==> src/rtl/bsg_dfi_to_fifo_packer.sv <==
// DFI-to-FIFO bridge for the DRAM controller side of the DMC path.
// Packs clk_ratio_p DFI write beats into one wide word, buffers packed write
// words and DFI commands in els_p-deep FIFOs, unpacks wide read words into
// per-cycle DFI read beats after rd_latency_p cycles, and keeps sticky
// overflow/underrun flags.
// Ports:
//   clk_i, reset_i            clock, synchronous active-high reset
//   dfi_*_i                   DFI command, write and read-enable inputs
//   dfi_rddata_o/_valid_o     unpacked read beat and its valid
//   fifo_wr_*                 packed write word stream (valid/ready)
//   fifo_cmd_*                command stream (valid/ready)
//   fifo_rd_v_i/_data_i/_yumi_o  wide read word source
//   error_clear_i, fifo_error_o  sticky {rd underrun, cmd overflow, wr overflow}
module bsg_dfi_to_fifo_packer #(
  parameter int unsigned dq_data_width_p = 32,
  parameter int unsigned clk_ratio_p     = 2,
  parameter int unsigned els_p           = 4,
  parameter int unsigned rd_latency_p    = 2,
  localparam int unsigned dq_group_lp = dq_data_width_p / 8,
  localparam int unsigned beat_w_lp   = 2*dq_data_width_p + 2*dq_group_lp,
  localparam int unsigned word_w_lp   = clk_ratio_p * beat_w_lp,
  localparam int unsigned rbeat_w_lp  = 2*dq_data_width_p,
  localparam int unsigned rword_w_lp  = clk_ratio_p * rbeat_w_lp,
  localparam int unsigned cmd_w_lp    = 26
) (
  input  logic                     clk_i,
  input  logic                     reset_i,
  input  logic [2:0]               dfi_bank_i,
  input  logic [15:0]              dfi_address_i,
  input  logic                     dfi_cke_i,
  input  logic                     dfi_cs_n_i,
  input  logic                     dfi_ras_n_i,
  input  logic                     dfi_cas_n_i,
  input  logic                     dfi_we_n_i,
  input  logic                     dfi_reset_n_i,
  input  logic                     dfi_odt_i,
  input  logic                     dfi_wrdata_en_i,
  input  logic [rbeat_w_lp-1:0]    dfi_wrdata_i,
  input  logic [2*dq_group_lp-1:0] dfi_wrdata_mask_i,
  input  logic                     dfi_rddata_en_i,
  output logic [rbeat_w_lp-1:0]    dfi_rddata_o,
  output logic                     dfi_rddata_valid_o,
  output logic                     fifo_wr_v_o,
  output logic [word_w_lp-1:0]     fifo_wr_data_o,
  input  logic                     fifo_wr_ready_i,
  output logic                     fifo_cmd_v_o,
  output logic [cmd_w_lp-1:0]      fifo_cmd_data_o,
  input  logic                     fifo_cmd_ready_i,
  input  logic                     fifo_rd_v_i,
  input  logic [rword_w_lp-1:0]    fifo_rd_data_i,
  output logic                     fifo_rd_yumi_o,
  input  logic                     error_clear_i,
  output logic [2:0]               fifo_error_o
);

  localparam int unsigned cnt_w_lp = (clk_ratio_p > 1) ? $clog2(clk_ratio_p) : 1;
  localparam logic [cnt_w_lp-1:0] cnt_last_lp = cnt_w_lp'(clk_ratio_p - 1);

  logic [cnt_w_lp-1:0]     wr_cnt_q, wr_cnt_d;
  logic [word_w_lp-1:0]    wr_buf_q, wr_buf_d;
  logic                    wr_enq_c;
  logic                    wr_drop_c, cmd_drop_c;
  logic [rd_latency_p-1:0] rd_pipe_q, rd_pipe_d;
  logic [cnt_w_lp-1:0]     rd_cnt_q, rd_cnt_d;
  logic [2:0]              err_q, err_d;
  logic                    rd_valid_c;

  // Write packer: slot the beat at wr_cnt; the last beat completes the word
  always_comb begin
    wr_cnt_d = wr_cnt_q;
    wr_buf_d = wr_buf_q;
    wr_enq_c = 1'b0;
    if (dfi_wrdata_en_i) begin
      wr_buf_d[wr_cnt_q*beat_w_lp +: beat_w_lp] = {dfi_wrdata_i, dfi_wrdata_mask_i};
      if (wr_cnt_q == cnt_last_lp) begin
        wr_cnt_d = '0;
        wr_enq_c = 1'b1;
      end else begin
        wr_cnt_d = wr_cnt_q + cnt_w_lp'(1);
      end
    end
  end

  // Packed write words; wr_buf_d already carries the completing beat
  bsg_dfi_to_fifo_packer_fifo #(.width_p(word_w_lp), .els_p(els_p)) wr_fifo (
    .clk_i   (clk_i),
    .reset_i (reset_i),
    .enq_i   (wr_enq_c),
    .data_i  (wr_buf_d),
    .drop_o  (wr_drop_c),
    .v_o     (fifo_wr_v_o),
    .data_o  (fifo_wr_data_o),
    .ready_i (fifo_wr_ready_i)
  );

  // Command FIFO: one entry per chip-selected cycle
  bsg_dfi_to_fifo_packer_fifo #(.width_p(cmd_w_lp), .els_p(els_p)) cmd_fifo (
    .clk_i   (clk_i),
    .reset_i (reset_i),
    .enq_i   (~dfi_cs_n_i),
    .data_i  ({dfi_bank_i, dfi_address_i, dfi_cke_i, dfi_cs_n_i, dfi_ras_n_i,
               dfi_cas_n_i, dfi_we_n_i, dfi_reset_n_i, dfi_odt_i}),
    .drop_o  (cmd_drop_c),
    .v_o     (fifo_cmd_v_o),
    .data_o  (fifo_cmd_data_o),
    .ready_i (fifo_cmd_ready_i)
  );

  assign rd_valid_c = rd_pipe_q[rd_latency_p-1];

  // Read path: latency shift register, beat counter, unpack mux
  always_comb begin
    rd_pipe_d    = rd_pipe_q << 1;
    rd_pipe_d[0] = dfi_rddata_en_i;
    rd_cnt_d     = rd_cnt_q;
    if (rd_valid_c) begin
      rd_cnt_d = (rd_cnt_q == cnt_last_lp) ? '0 : rd_cnt_q + cnt_w_lp'(1);
    end
    dfi_rddata_o = '0;
    if (rd_valid_c && fifo_rd_v_i) begin
      dfi_rddata_o = fifo_rd_data_i[rd_cnt_q*rbeat_w_lp +: rbeat_w_lp];
    end
  end

  assign dfi_rddata_valid_o = rd_valid_c;
  assign fifo_rd_yumi_o     = rd_valid_c & fifo_rd_v_i & (rd_cnt_q == cnt_last_lp);

  // Sticky errors; a new error in the clearing cycle survives the clear
  always_comb begin
    err_d = error_clear_i ? 3'b000 : err_q;
    err_d = err_d | {rd_valid_c & ~fifo_rd_v_i, cmd_drop_c, wr_drop_c};
  end

  assign fifo_error_o = err_q;

  always_ff @(posedge clk_i) begin
    if (reset_i) begin
      wr_cnt_q  <= '0;
      wr_buf_q  <= '0;
      rd_pipe_q <= '0;
      rd_cnt_q  <= '0;
      err_q     <= '0;
    end else begin
      wr_cnt_q  <= wr_cnt_d;
      wr_buf_q  <= wr_buf_d;
      rd_pipe_q <= rd_pipe_d;
      rd_cnt_q  <= rd_cnt_d;
      err_q     <= err_d;
    end
  end

endmodule

// Circular FIFO: full is judged before the same-cycle dequeue; data_o is
// zero while empty so the outputs read 0 out of reset.
module bsg_dfi_to_fifo_packer_fifo #(
  parameter int unsigned width_p = 8,
  parameter int unsigned els_p   = 4
) (
  input  logic               clk_i,
  input  logic               reset_i,
  input  logic               enq_i,
  input  logic [width_p-1:0] data_i,
  output logic               drop_o,
  output logic               v_o,
  output logic [width_p-1:0] data_o,
  input  logic               ready_i
);

  localparam int unsigned ptr_w_lp = $clog2(els_p);

  logic [width_p-1:0]  mem_q [els_p];
  logic [ptr_w_lp-1:0] wptr_q, rptr_q;
  logic [ptr_w_lp:0]   cnt_q, cnt_d;
  logic                full_c, enq_ok_c, deq_c;

  assign full_c   = (cnt_q == (ptr_w_lp+1)'(els_p));
  assign enq_ok_c = enq_i & ~full_c;
  assign deq_c    = v_o & ready_i;
  assign drop_o   = enq_i & full_c;
  assign v_o      = (cnt_q != '0);
  assign data_o   = v_o ? mem_q[rptr_q] : '0;

  always_comb begin
    cnt_d = cnt_q;
    if (enq_ok_c && !deq_c) cnt_d = cnt_q + (ptr_w_lp+1)'(1);
    else if (!enq_ok_c && deq_c) cnt_d = cnt_q - (ptr_w_lp+1)'(1);
  end

  always_ff @(posedge clk_i) begin
    if (reset_i) begin
      wptr_q <= '0;
      rptr_q <= '0;
      cnt_q  <= '0;
    end else begin
      if (enq_ok_c) wptr_q <= wptr_q + ptr_w_lp'(1);
      if (deq_c)    rptr_q <= rptr_q + ptr_w_lp'(1);
      cnt_q <= cnt_d;
    end
  end

  // Storage is not reset; contents are only visible while occupied
  always_ff @(posedge clk_i) begin
    if (enq_ok_c) mem_q[wptr_q] <= data_i;
  end

endmodule

==> config.mk <==
export PLATFORM = ihp-sg13g2
export DESIGN_NAME = bsg_dfi_to_fifo_packer
export DESIGN_NICKNAME = d
export VERILOG_FILES = /design/src/rtl/bsg_dfi_to_fifo_packer.sv
export SDC_FILE = /design/constraint.sdc
export NUM_CORES = 1
export LEC_CHECK = 0
export ABC_AREA = 1
export BUFFER_PORTS_ARGS = -buffer_cell sg13g2_buf_1
export CAP_MARGIN = 20
export CORE_ASPECT_RATIO = 0.6
export CORE_MARGIN = 17
export CORE_UTILIZATION = 50
export CTS_BUF_LIST = sg13g2_buf_16
export CTS_CLUSTER_DIAMETER = 30
export DETAILED_ROUTE_END_ITERATION = 16
export PLACE_DENSITY = 0.84
export SETUP_SLACK_MARGIN = 0.2
export SLEW_MARGIN = 20
export SYNTH_ARGS = -nofsm -noshare
export SYNTH_HDL_FRONTEND = slang
export SYNTH_SLANG_ARGS = --single-unit
==> constraint.sdc <==
create_clock -name clk_i -period 1.5 [get_ports clk_i]
set_clock_uncertainty 0.1 [all_clocks]
set_input_delay 0.3 -clock clk_i [delete_from_list [all_inputs] [get_ports clk_i]]
set_output_delay 0.3 -clock clk_i [all_outputs]
set_load 0.05 [all_outputs]
# Word level (Yosys, flattened, before mapping)
# Memories as Yosys holds them, arrays and structs flattened. A register that Yosys moved wholly into a read port is not among the register bits.
# Cells that the tools add are included.
[totals]
word_cells = 79
reg_bits = 165
output_inout_bits = 241
ram_bits = 680
latchBits = 0
n_memories = 2
romBits = 0
in_bits = 234
[memory_table]
columns = ["memory", "depth", "word_bits", "rd", "rd_ports_with_merged_regs", "write_ports", "line", "rtl"]
rows = [
  ["wr_fifo.mem_q", 4, 144, 1, 1, 1, "172", "logic [width_p-1:0] mem_q [els_p];"],
  ["cmd_fifo.mem_q", 4, 26, 1, 1, 1, "172", ""],
]
[op_classes]
shifts = 3
magnitude_cmp = 0
n_mul = 1
addsub = 11
eq_ne = 2
bitwise = 14
n_reduce_logical = 13
n_mux = 22
div = 0
[op_table]
columns = ["op", "n"]
rows = [
  ["$mux W144", 2],
  ["$bwmux W144", 1],
  ["$shift A72 B34 Y144 const A", 1],
  ["$shiftx A72 B34 Y144", 1],
  ["$shiftx A128 B8 Y64", 1],
  ["$mux W64", 1],
  ["$neg A8 Y34", 1],
  ["$mux W26", 1],
  ["$mux W3", 5],
  ["$and A1 B1 Y1", 9],
  ["$add A2 B1 Y2 const B", 4],
  ["$mux W1", 8],
  ["$mux W2", 4],
  ["$add A3 B1 Y3 const B", 2],
  ["$eq A3 B3 Y1 const B", 2],
  ["$reduce_bool A3 Y1", 2],
  ["$sub A3 B1 Y3 const B", 2],
  ["$logic_and A1 B1 Y1", 5],
  ["$mul A1 B4 Y5 const B", 1],
  ["$logic_not A1 Y1", 4],
  ["$not A1 Y1", 4],
  ["$reduce_bool A2 Y1", 2],
  ["$or A3 B3 Y3", 1],
  ["$add A1 B1 Y1 const B", 2],
]

# Depth between registers and ports, before layout
# Gate-level depths: netlist (run 1).
[logic_depth]
ltp_word = 7
depth_mapped = 12
depth_no_buf = 8

# By module
# From an unflattened synthesis (run 1), not the netlist that was laid out.
[hier_totals]
hier_cells = 4989
area_unflattened_um2 = 79022.6
[modules_own_cells]
columns = ["mod", "n_inst", "cells_each", "seq_area_each_um2", "area_each_um2"]
rows = [
  ["bsg_dfi_to_fifo_packer_fifo at wr_fifo", 1, 3188, 28658.4, 51147.9],
  ["bsg_dfi_to_fifo_packer", 1, 1174, 7397.3, 17655.9],
  ["bsg_dfi_to_fifo_packer_fifo at cmd_fifo", 1, 627, 5535.7, 10218.7],
]

# Worst setup path before layout (run 1)
# OpenSTA, ideal clock, no wires.
[synth_timing]
path_kind = "register to output"
startpoint = "reg wr_fifo.cnt_q[0]"
endpoint = "out fifo_wr_data_o[100]"
required_ps = 1100
path_slack_ps = -68
arrival_ps = 1168
n_path_buf = 3
path_stages_with_launch = 8
path_cell_list = "dfrbpq_1 -> nor2_2 -> nand2_1 -> inv_1 -> buf_2 -> buf_2 -> buf_2 -> a21oi_1"
[synth_between]
elab_chain_cells = 2
[synth_lines]
columns = ["item", "line", "rtl"]
rows = [
  ["start: declaration", "174", "logic [ptr_w_lp:0] cnt_q, cnt_d;"],
  ["start signal: assignment", "198", "cnt_q <= cnt_d;"],
  ["$reduce_bool A3 Y1", "181", "assign v_o = (cnt_q != '0);"],
  ["net fifo_wr_v_o", "43", "output logic fifo_wr_v_o,"],
  ["$mux W144", "182", "assign data_o = v_o ? mem_q[rptr_q] : '0;"],
  ["end: declaration", "44", "output logic [word_w_lp-1:0] fifo_wr_data_o,"],
]
# The timed path passes the listed nets, and every way through them passes these cells.

==> metrics.yaml, run 1 <==
yosys:
  synth_cell_types: 25
  netlist_top_cells_area: "dfrbpq_1 (56%), a21oi_1 (12%), o21ai_1 (8.7%)"
  synth_top_area_cell: "dfrbpq_1"
  syn_area_per_cell_sq_um: 15.6
  yosys_warnings: 1
  synth_top_area_share_pct: 56.3
  ys_seq_elements: 849
  syn_inst: 4745
  syn_area_sq_um: 73800
  yosysSeqAreaShare_pct: 56.3
cts:
  cts_made_buffers: 223
  htree_levels: 5
  cts.path.max_buffers: 4
  cts_tree: "done"
  clk_latency_ns: 0.44
  cts-root-buf: "buf_16"
  path_clk_slew_ns: 0.03
  clock_sinks: 849
placed_design:
  dpl.cell_count: 6569
  place_area_sq_um: 94100
  dp_hpwl_um: 149000
  port-buffer-count: 474
  gp_congestion: 0.522
  place_ws_ns: -0.404
finish:
  final_nets: 7279
  finalNonFillerCells: 7179
  final_cell_mix: "tiehi (849), dfrbpq_1 (836), o21ai_1 (705)"
  area_growth_pct: 63.5
  design_area_sq_um: 121000
  layout.cells.most_common: "tiehi"
  drive_gt1_share_pct: 27.8
pwr:
  pwr-share-comb_pct: 28.7
  switching_power_w: 0.0312
  share_seq_of_total_power_pct: 36.6
  ir_drop_uv: 35300
  p_leak_nw: 3330
  internal_power_w: 0.0733
  power.total_w: 0.105
  clkPwrFrac_pct: 34.7
  power_density_nw_per_um2: 866
  switching_share_pct: 29.9
sta:
  min_period_over_period_pct: 136
  drv_slew: 0
  rsz0062_at_grt: "yes"
  hold_viol: 0
  min_period_ns: 2.04
  worst_slew_pin_slew_ns: 0.389
  setup_tns_ns: -159.13
  timing.fmax_mhz: 491
  fin_ws_ns: -0.538
  slew_headroom_pct: 84.5
  fanout_violations: 1
  setup_viol: 887
status:
  status: "complete, but fails checks"
  failed_checks: "max-fanout violations, negative setup slack"
critical_path:
  crit_path_start_kind: "register"
  cp_data_arrival_time_ns: 1.64
  endpoint_kind: "primary output"
  path_class: "reg2out"
  path_max_fanout: 8
  cp.required_ns: 1.10
routing:
  via_per_inst: 7.33
  ant_nets: 0
  dr_wl_metal4_um: 77900
  drc: 0
  routed_wl_um: 339000
  wl_metal3_um: 122000
  dr.pass1.iters: 6
  vias: 52600
  drt-metal2-wl_um: 135000
  drt_iter0_markers: 7748
  wire_per_inst_um: 47.3
global_route:
  grt_max_degree: 17
  grt_pass1_vias: 45600
  antenna_found_initial: 0
  overflow: 0
  grt_pass1_wl_um: 399000
  grt_util_all_layers_pct: 19.9
flow_run:
  cap_violations: 0
floorplanning:
  dieHeight_um: 332
  core-area_sq_um: 146000
  rows: 78
  pin_count: 475
  fp.dieArea_sq_um: 176000
  num_tap_cells: 0
  die_w_um: 530
  start_util_pct: 50.5
worst_hold_path:
  hold_class: "in2reg"
-- final cells by class --
type	count	area, sq um
Clock inverter	110	953
Clock buffer	248	11200
Inverter	578	3210
Fill cell	3628	25300
Antenna cell	1	5.44
Multi-Input combinational cell	2955	28400
Timing Repair Buffer	1589	29200
Tie cell	849	6160
Sequential cell	849	41600
-- stage by stage --
step	hold WS (ns)	utilization, %
after global routing	0.127	82.7
after floorplan	0.146	-
final	0.135	82.7
after detailed placement	0.169	64.5
after global placement	0.162	64.4
after CTS	0.00316	78.1
-- registers in the layout (all words and copies together) (netlist names), named ones only --
signal           flops
cmd_fifo.wptr_q      2
wr_fifo.wptr_q       2
wr_buf_q           144
wr_fifo.rptr_q       2
wr_fifo.mem_q      576
cmd_fifo.rptr_q      2
rd_pipe_q            2
cmd_fifo.cnt_q       3
fifo_error_o         3
cmd_fifo.mem_q     104
rd_cnt_q             1
wr_fifo.cnt_q        3
wr_cnt_q             1
-- critical path, stage by stage (launching register included) --
cell	delay, ns
dfrbpq_2	0.23
inv_4	0.06
buf_16	0.09
buf_16	0.08
buf_16	0.09
buf_16	0.09
a21oi_2	0.11
o21ai_1	0.13
a21oi_2	0.16
buf_8	0.13
-- logic make-up after synthesis --
kind of cell / Yosys count / share of synthesized area [%]
compound gates: 1695 / 20.8
simple gates: 1257 / 12.7
flops: 849 / 56.3
xor+xnor: 3 / 0.0590
other cells: 1 / 0.00983
buf+inv: 940 / 10.0
-- final timing paths --
check,from,endpoint,slack (ns),cells after the start
min,dfi_wrdata_i[15],wr_buf_q[95]$_SDFF_PP0_,0.13,5
max,register,fifo_wr_data_o[55],-0.54,9
max reg2reg,wr_cnt_q$_SDFFE_PP0P_,wr_fifo.mem_q[2][68]$_DFFE_PP_,-0.34,10
min reg2reg,cmd_fifo.mem_q[3][24]$_DFFE_PP_,cmd_fifo.mem_q[3][24]$_DFFE_PP_,0.19,2
-- layer usage --
metal   vias to the layer above  track usage, %  part of all wire (%)
Metal1                    20100               -                     -
Metal2                    24700            47.6                    40
Metal3                     7250            27.6                    36
Metal4                      600            6.70                    23
Metal5                        -           0.303                   1.3
-- synth_stat cells --
library cell,count
nor2b_1,9
nor3_2,2
a21oi_2,1
nor3_1,11
buf_1,156
nor2_1,593
o21ai_1,705
buf_16,12
a22oi_1,2
tiehi,1
buf_2,113
nand2_2,3
inv_1,576
inv_4,2
nor2_2,5
nand2_1,542
nand3_1,36
and2_1,4
nand2b_1,52
buf_4,39
xor2_1,1
dfrbpq_1,849
a21oi_1,987
buf_8,42
xnor2_1,2
-- power groups by stage --
stage          logic, W  registers, W  clock network (W)
2_1_floorplan    0.0118        0.0371                  0
3_3_place_gp     0.0209        0.0375                  0
3_5_place_dp     0.0214        0.0376                  0
4_1_cts          0.0247        0.0376             0.0345
5_1_grt          0.0309        0.0384             0.0367
6_report         0.0300        0.0382             0.0363
-- repair_timing --
action	4_1_cts	5_1_grt
setup buffers	99	124
pin swaps	229	210
hold endpoints to repair	96	0
endpoints found under the setup margin	867	1068
hold buffers	28	0
gates resized for setup	820	621
cloned	0	0
No activity file was read; power rests on OpenSTA's default activity.
==> inputs of run 2 (changes only) <==
--- a/config.mk
+++ b/config.mk
@@ -14,6 +14,7 @@
 export CTS_BUF_LIST = sg13g2_buf_16
 export CTS_CLUSTER_DIAMETER = 30
 export DETAILED_ROUTE_END_ITERATION = 16
+export MAX_ROUTING_LAYER = Metal4
 export PLACE_DENSITY = 0.84
 export SETUP_SLACK_MARGIN = 0.2
 export SLEW_MARGIN = 20
==> run 2 against run 1 <==
  * The run still ends with max-fanout violations, negative setup slack unresolved
  * Flip-flop and latch count did not move
  * Sequential power barely moved
  * Sequential share of layout area up 0.14 points
  * Global-route usage up 7.7 points
  * Die area is the same
  * Core utilization shrank 0.34 points
  * Final cell count fell by 0.14%
  * Critical path depth fell by 1
  * Largest power group unchanged
==> metrics.yaml, run 2 (synthesis gave the netlist of run 1 again) <==
status:
  status: "complete, but fails checks"  # unchanged
  failed_checks: "max-fanout violations, negative setup slack"  # unchanged
pwr:
  power_density_nw_per_um2: 872  # was 866 nW/um^2
  ir_drop_uv: 26300  # was 35,300 uV
  switching_share_pct: 30.1  # was 29.9%
  internal_power_w: 0.0733  # about the same
  share_seq_of_total_power_pct: 36.5  # was 36.6%
  pwr-share-comb_pct: 28.9  # was 28.7%
  p_leak_nw: 3330  # about the same
  switching_power_w: 0.0315  # was 0.0312 W
  clkPwrFrac_pct: 34.6  # was 34.7%
global_route:
  overflow: 0  # unchanged
  grt_pass1_vias: 45800  # was 45,600
  grt_pass1_wl_um: 404000  # was 399,000 um
  grt_max_degree: 17  # unchanged
  antenna_found_initial: 0  # unchanged
  grt_util_all_layers_pct: 27.6  # was 19.9%
placed_design:
  place_area_sq_um: 94100  # unchanged
  dpl.cell_count: 6569  # unchanged
  place_ws_ns: -0.404  # unchanged
  gp_congestion: 0.648  # was 0.522
  dp_hpwl_um: 149000  # unchanged
  port-buffer-count: 474  # unchanged
cts:
  path_clk_slew_ns: 0.03  # about the same
  cts_made_buffers: 223  # unchanged
  clock_sinks: 849  # unchanged
  cts.path.max_buffers: 4  # unchanged
  htree_levels: 5  # unchanged
  cts_tree: "done"  # unchanged
  clk_latency_ns: 0.43  # was 0.44 ns
  cts-root-buf: "buf_16"  # unchanged
routing:
  drt_iter0_markers: 8712  # was 7,748
  via_per_inst: 7.42  # was 7.33
  vias: 53200  # was 52,600
  routed_wl_um: 345000  # was 339,000 um
  wire_per_inst_um: 48.1  # was 47.3 um
  ant_nets: 0  # unchanged
  dr.pass1.iters: 6  # unchanged
  drc: 0  # unchanged
critical_path:
  rr_worst_depth: 9  # was 10
  worst-path-buf-inv: 5  # was 6
  worstPathCellList: "buf_16 -> buf_16 -> buf_16 -> buf_1 -> a21oi_1 -> o21ai_1 -> a21oi_2 -> buf_8"  # was inv_4 -> buf_16 -> buf_16 -> buf_16 -> buf_16 -> a21oi_2 -> o21ai_1 -> a21oi_2 -> buf_8
  worstReg2RegStart: "wr_cnt_q$_SDFFE_PP0P_"  # unchanged
  crit_path_start_kind: "register"  # unchanged
  reg2reg_to: "wr_buf_q[115]$_SDFF_PP0_"  # was wr_fifo.mem_q[2][68]$_DFFE_PP_
  path_max_fanout: 8  # unchanged
  cp_common_cell: "buf_16"  # unchanged
  rrSetupSlack_ns: -0.44  # was -0.34 ns
  cpLargestDelayFamily: "compound AO/OA/AOI/OAI gates"  # was buffers and inverters
  endpoint_kind: "primary output"  # unchanged
  cp.required_ns: 1.10  # about the same
  path_class: "reg2out"  # unchanged
  critical_path.slowest_cell: "dfrbpq_2"  # unchanged
  cp_slowest_stage_delay_ns: 0.22  # was 0.23 ns
  cp_data_arrival_time_ns: 1.80  # was 1.64 ns
finish:
  final-seq-area_sq_um: 41600  # unchanged
  area_growth_pct: 62.9  # was 63.5%
  top_register: "wr_fifo.mem_q"  # unchanged
  multi_input_area_sq_um: 28200  # was 28,400 sq um
  final_core_util_pct: 82.3  # was 82.7%
  design_area_sq_um: 120000  # was 121,000 sq um
  fillerInstances: 3766  # was 3,628
  finalNonFillerCells: 7169  # was 7,179
  largest_reg_flops: 576  # unchanged
  drive_gt1_share_pct: 27.4  # was 27.8%
  final_cell_mix: "tiehi (849), dfrbpq_1 (836), o21ai_1 (705)"  # unchanged
  final_nets: 7269  # was 7,279
  layout.cells.most_common: "tiehi"  # unchanged
  reg_top3: "wr_fifo.mem_q: 576 flops, wr_buf_q: 144 flops, cmd_fifo.mem_q: 104 flops"  # unchanged
floorplanning:
  start_util_pct: 50.5  # unchanged
  fp.dieArea_sq_um: 176000  # unchanged
  die_w_um: 530  # unchanged
  dieHeight_um: 332  # unchanged
  pin_count: 475  # unchanged
  rows: 78  # unchanged
  num_tap_cells: 0  # unchanged
  core-area_sq_um: 146000  # unchanged
worst_hold_path:
  min-delay-start: "dfi_cs_n_i"  # was dfi_wrdata_i[15]
  hold_path_end: "cmd_fifo.wptr_q[0]$_SDFFE_PP0P_"  # was wr_buf_q[95]$_SDFF_PP0_
  holdPathStages: 4  # was 5
  hold_class: "in2reg"  # unchanged
sta:
  min_period_ns: 2.20  # was 2.04 ns
  min_period_over_period_pct: 147  # was 136%
  fanout_violations: 1  # unchanged
  timing.fmax_mhz: 454  # was 491 MHz
  setup_viol: 896  # was 887
  fin_ws_ns: -0.704  # was -0.538 ns
  hold_viol: 0  # unchanged
  rsz0062_at_grt: "yes"  # unchanged
  drv_slew: 0  # unchanged
  worst_slew_pin_slew_ns: 0.426  # was 0.389 ns
  slew_headroom_pct: 83.0  # was 84.5%
flow_run:
  cap_violations: 0  # unchanged
==> run 2: per-stage QoR <==
step                      hold WS, ns  TNS (ns)  total power [W]
after CTS                     0.00316    -69.94           0.0968
after global routing            0.113   -203.76            0.106
final                           0.157   -167.99            0.105
after global placement          0.162    -11.52           0.0584
after floorplan                 0.146         0           0.0489
after detailed placement        0.169    -36.50           0.0590
==> run 2: layer usage <==
metal	GRT usage [%]	up-vias	wire length (um)
Metal1	-	20000	-
Metal2	48.7	25200	135000
Metal3	28.3	8020	132000
Metal4	5.58	0	77700
Metal5	-	-	0
==> run 2: timing repair <==
item | in CTS | in global routing
pin swaps | 229 | 205
hold buffers | 28 | 0
hold endpoints to repair | 96 | 0
cloned | 0 | 0
endpoints found under the setup margin | 867 | 1069
setup buffers | 99 | 114
gates resized for setup | 820 | 556
==> run 2: tightest hold or removal path, stage by stage <==
cell	delay, ns
buf_1	0.10
a21oi_2	0.09
nor2_1	0.09
nor3_1	0.07
==> run 2: worst max-delay path by stage <==
stage                          startpoint                               to  slack, ns  cells past startpoint
after floorplan           dfi_wrdata_en_i  wr_fifo.mem_q[1][100]$_DFFE_PP_       0.16                     11
after CTS                        register              fifo_wr_data_o[139]      -0.47                      8
after global placement    dfi_wrdata_en_i  wr_fifo.mem_q[2][134]$_DFFE_PP_      -0.15                     11
after global routing             register               fifo_wr_data_o[91]      -0.81                      8
after detailed placement  dfi_wrdata_en_i   wr_fifo.mem_q[0][83]$_DFFE_PP_      -0.40                     12
final                            register               fifo_wr_data_o[91]      -0.70                      8
==> run 2: layout make-up <==
cell class              count  share of cell area (%)
clock inverters           110                   0.792
flip-flops and latches    849                    34.6
inverters                 578                    2.67
diodes                      1                 0.00453
clock buffers             248                    9.36
tie cells                 849                    5.13
repair buffers           1579                    24.0
multi-input cells        2955                    23.5
==> run 2: power by group through the flow <==
stage | Clock [W] | Sequential, W | Combinational [W]
final | 0.0363 | 0.0382 | 0.0303
after global routing | 0.0367 | 0.0384 | 0.0310
after CTS | 0.0345 | 0.0376 | 0.0247
after detailed placement | 0 | 0.0376 | 0.0214
after global placement | 0 | 0.0375 | 0.0209
after floorplan | 0 | 0.0371 | 0.0118
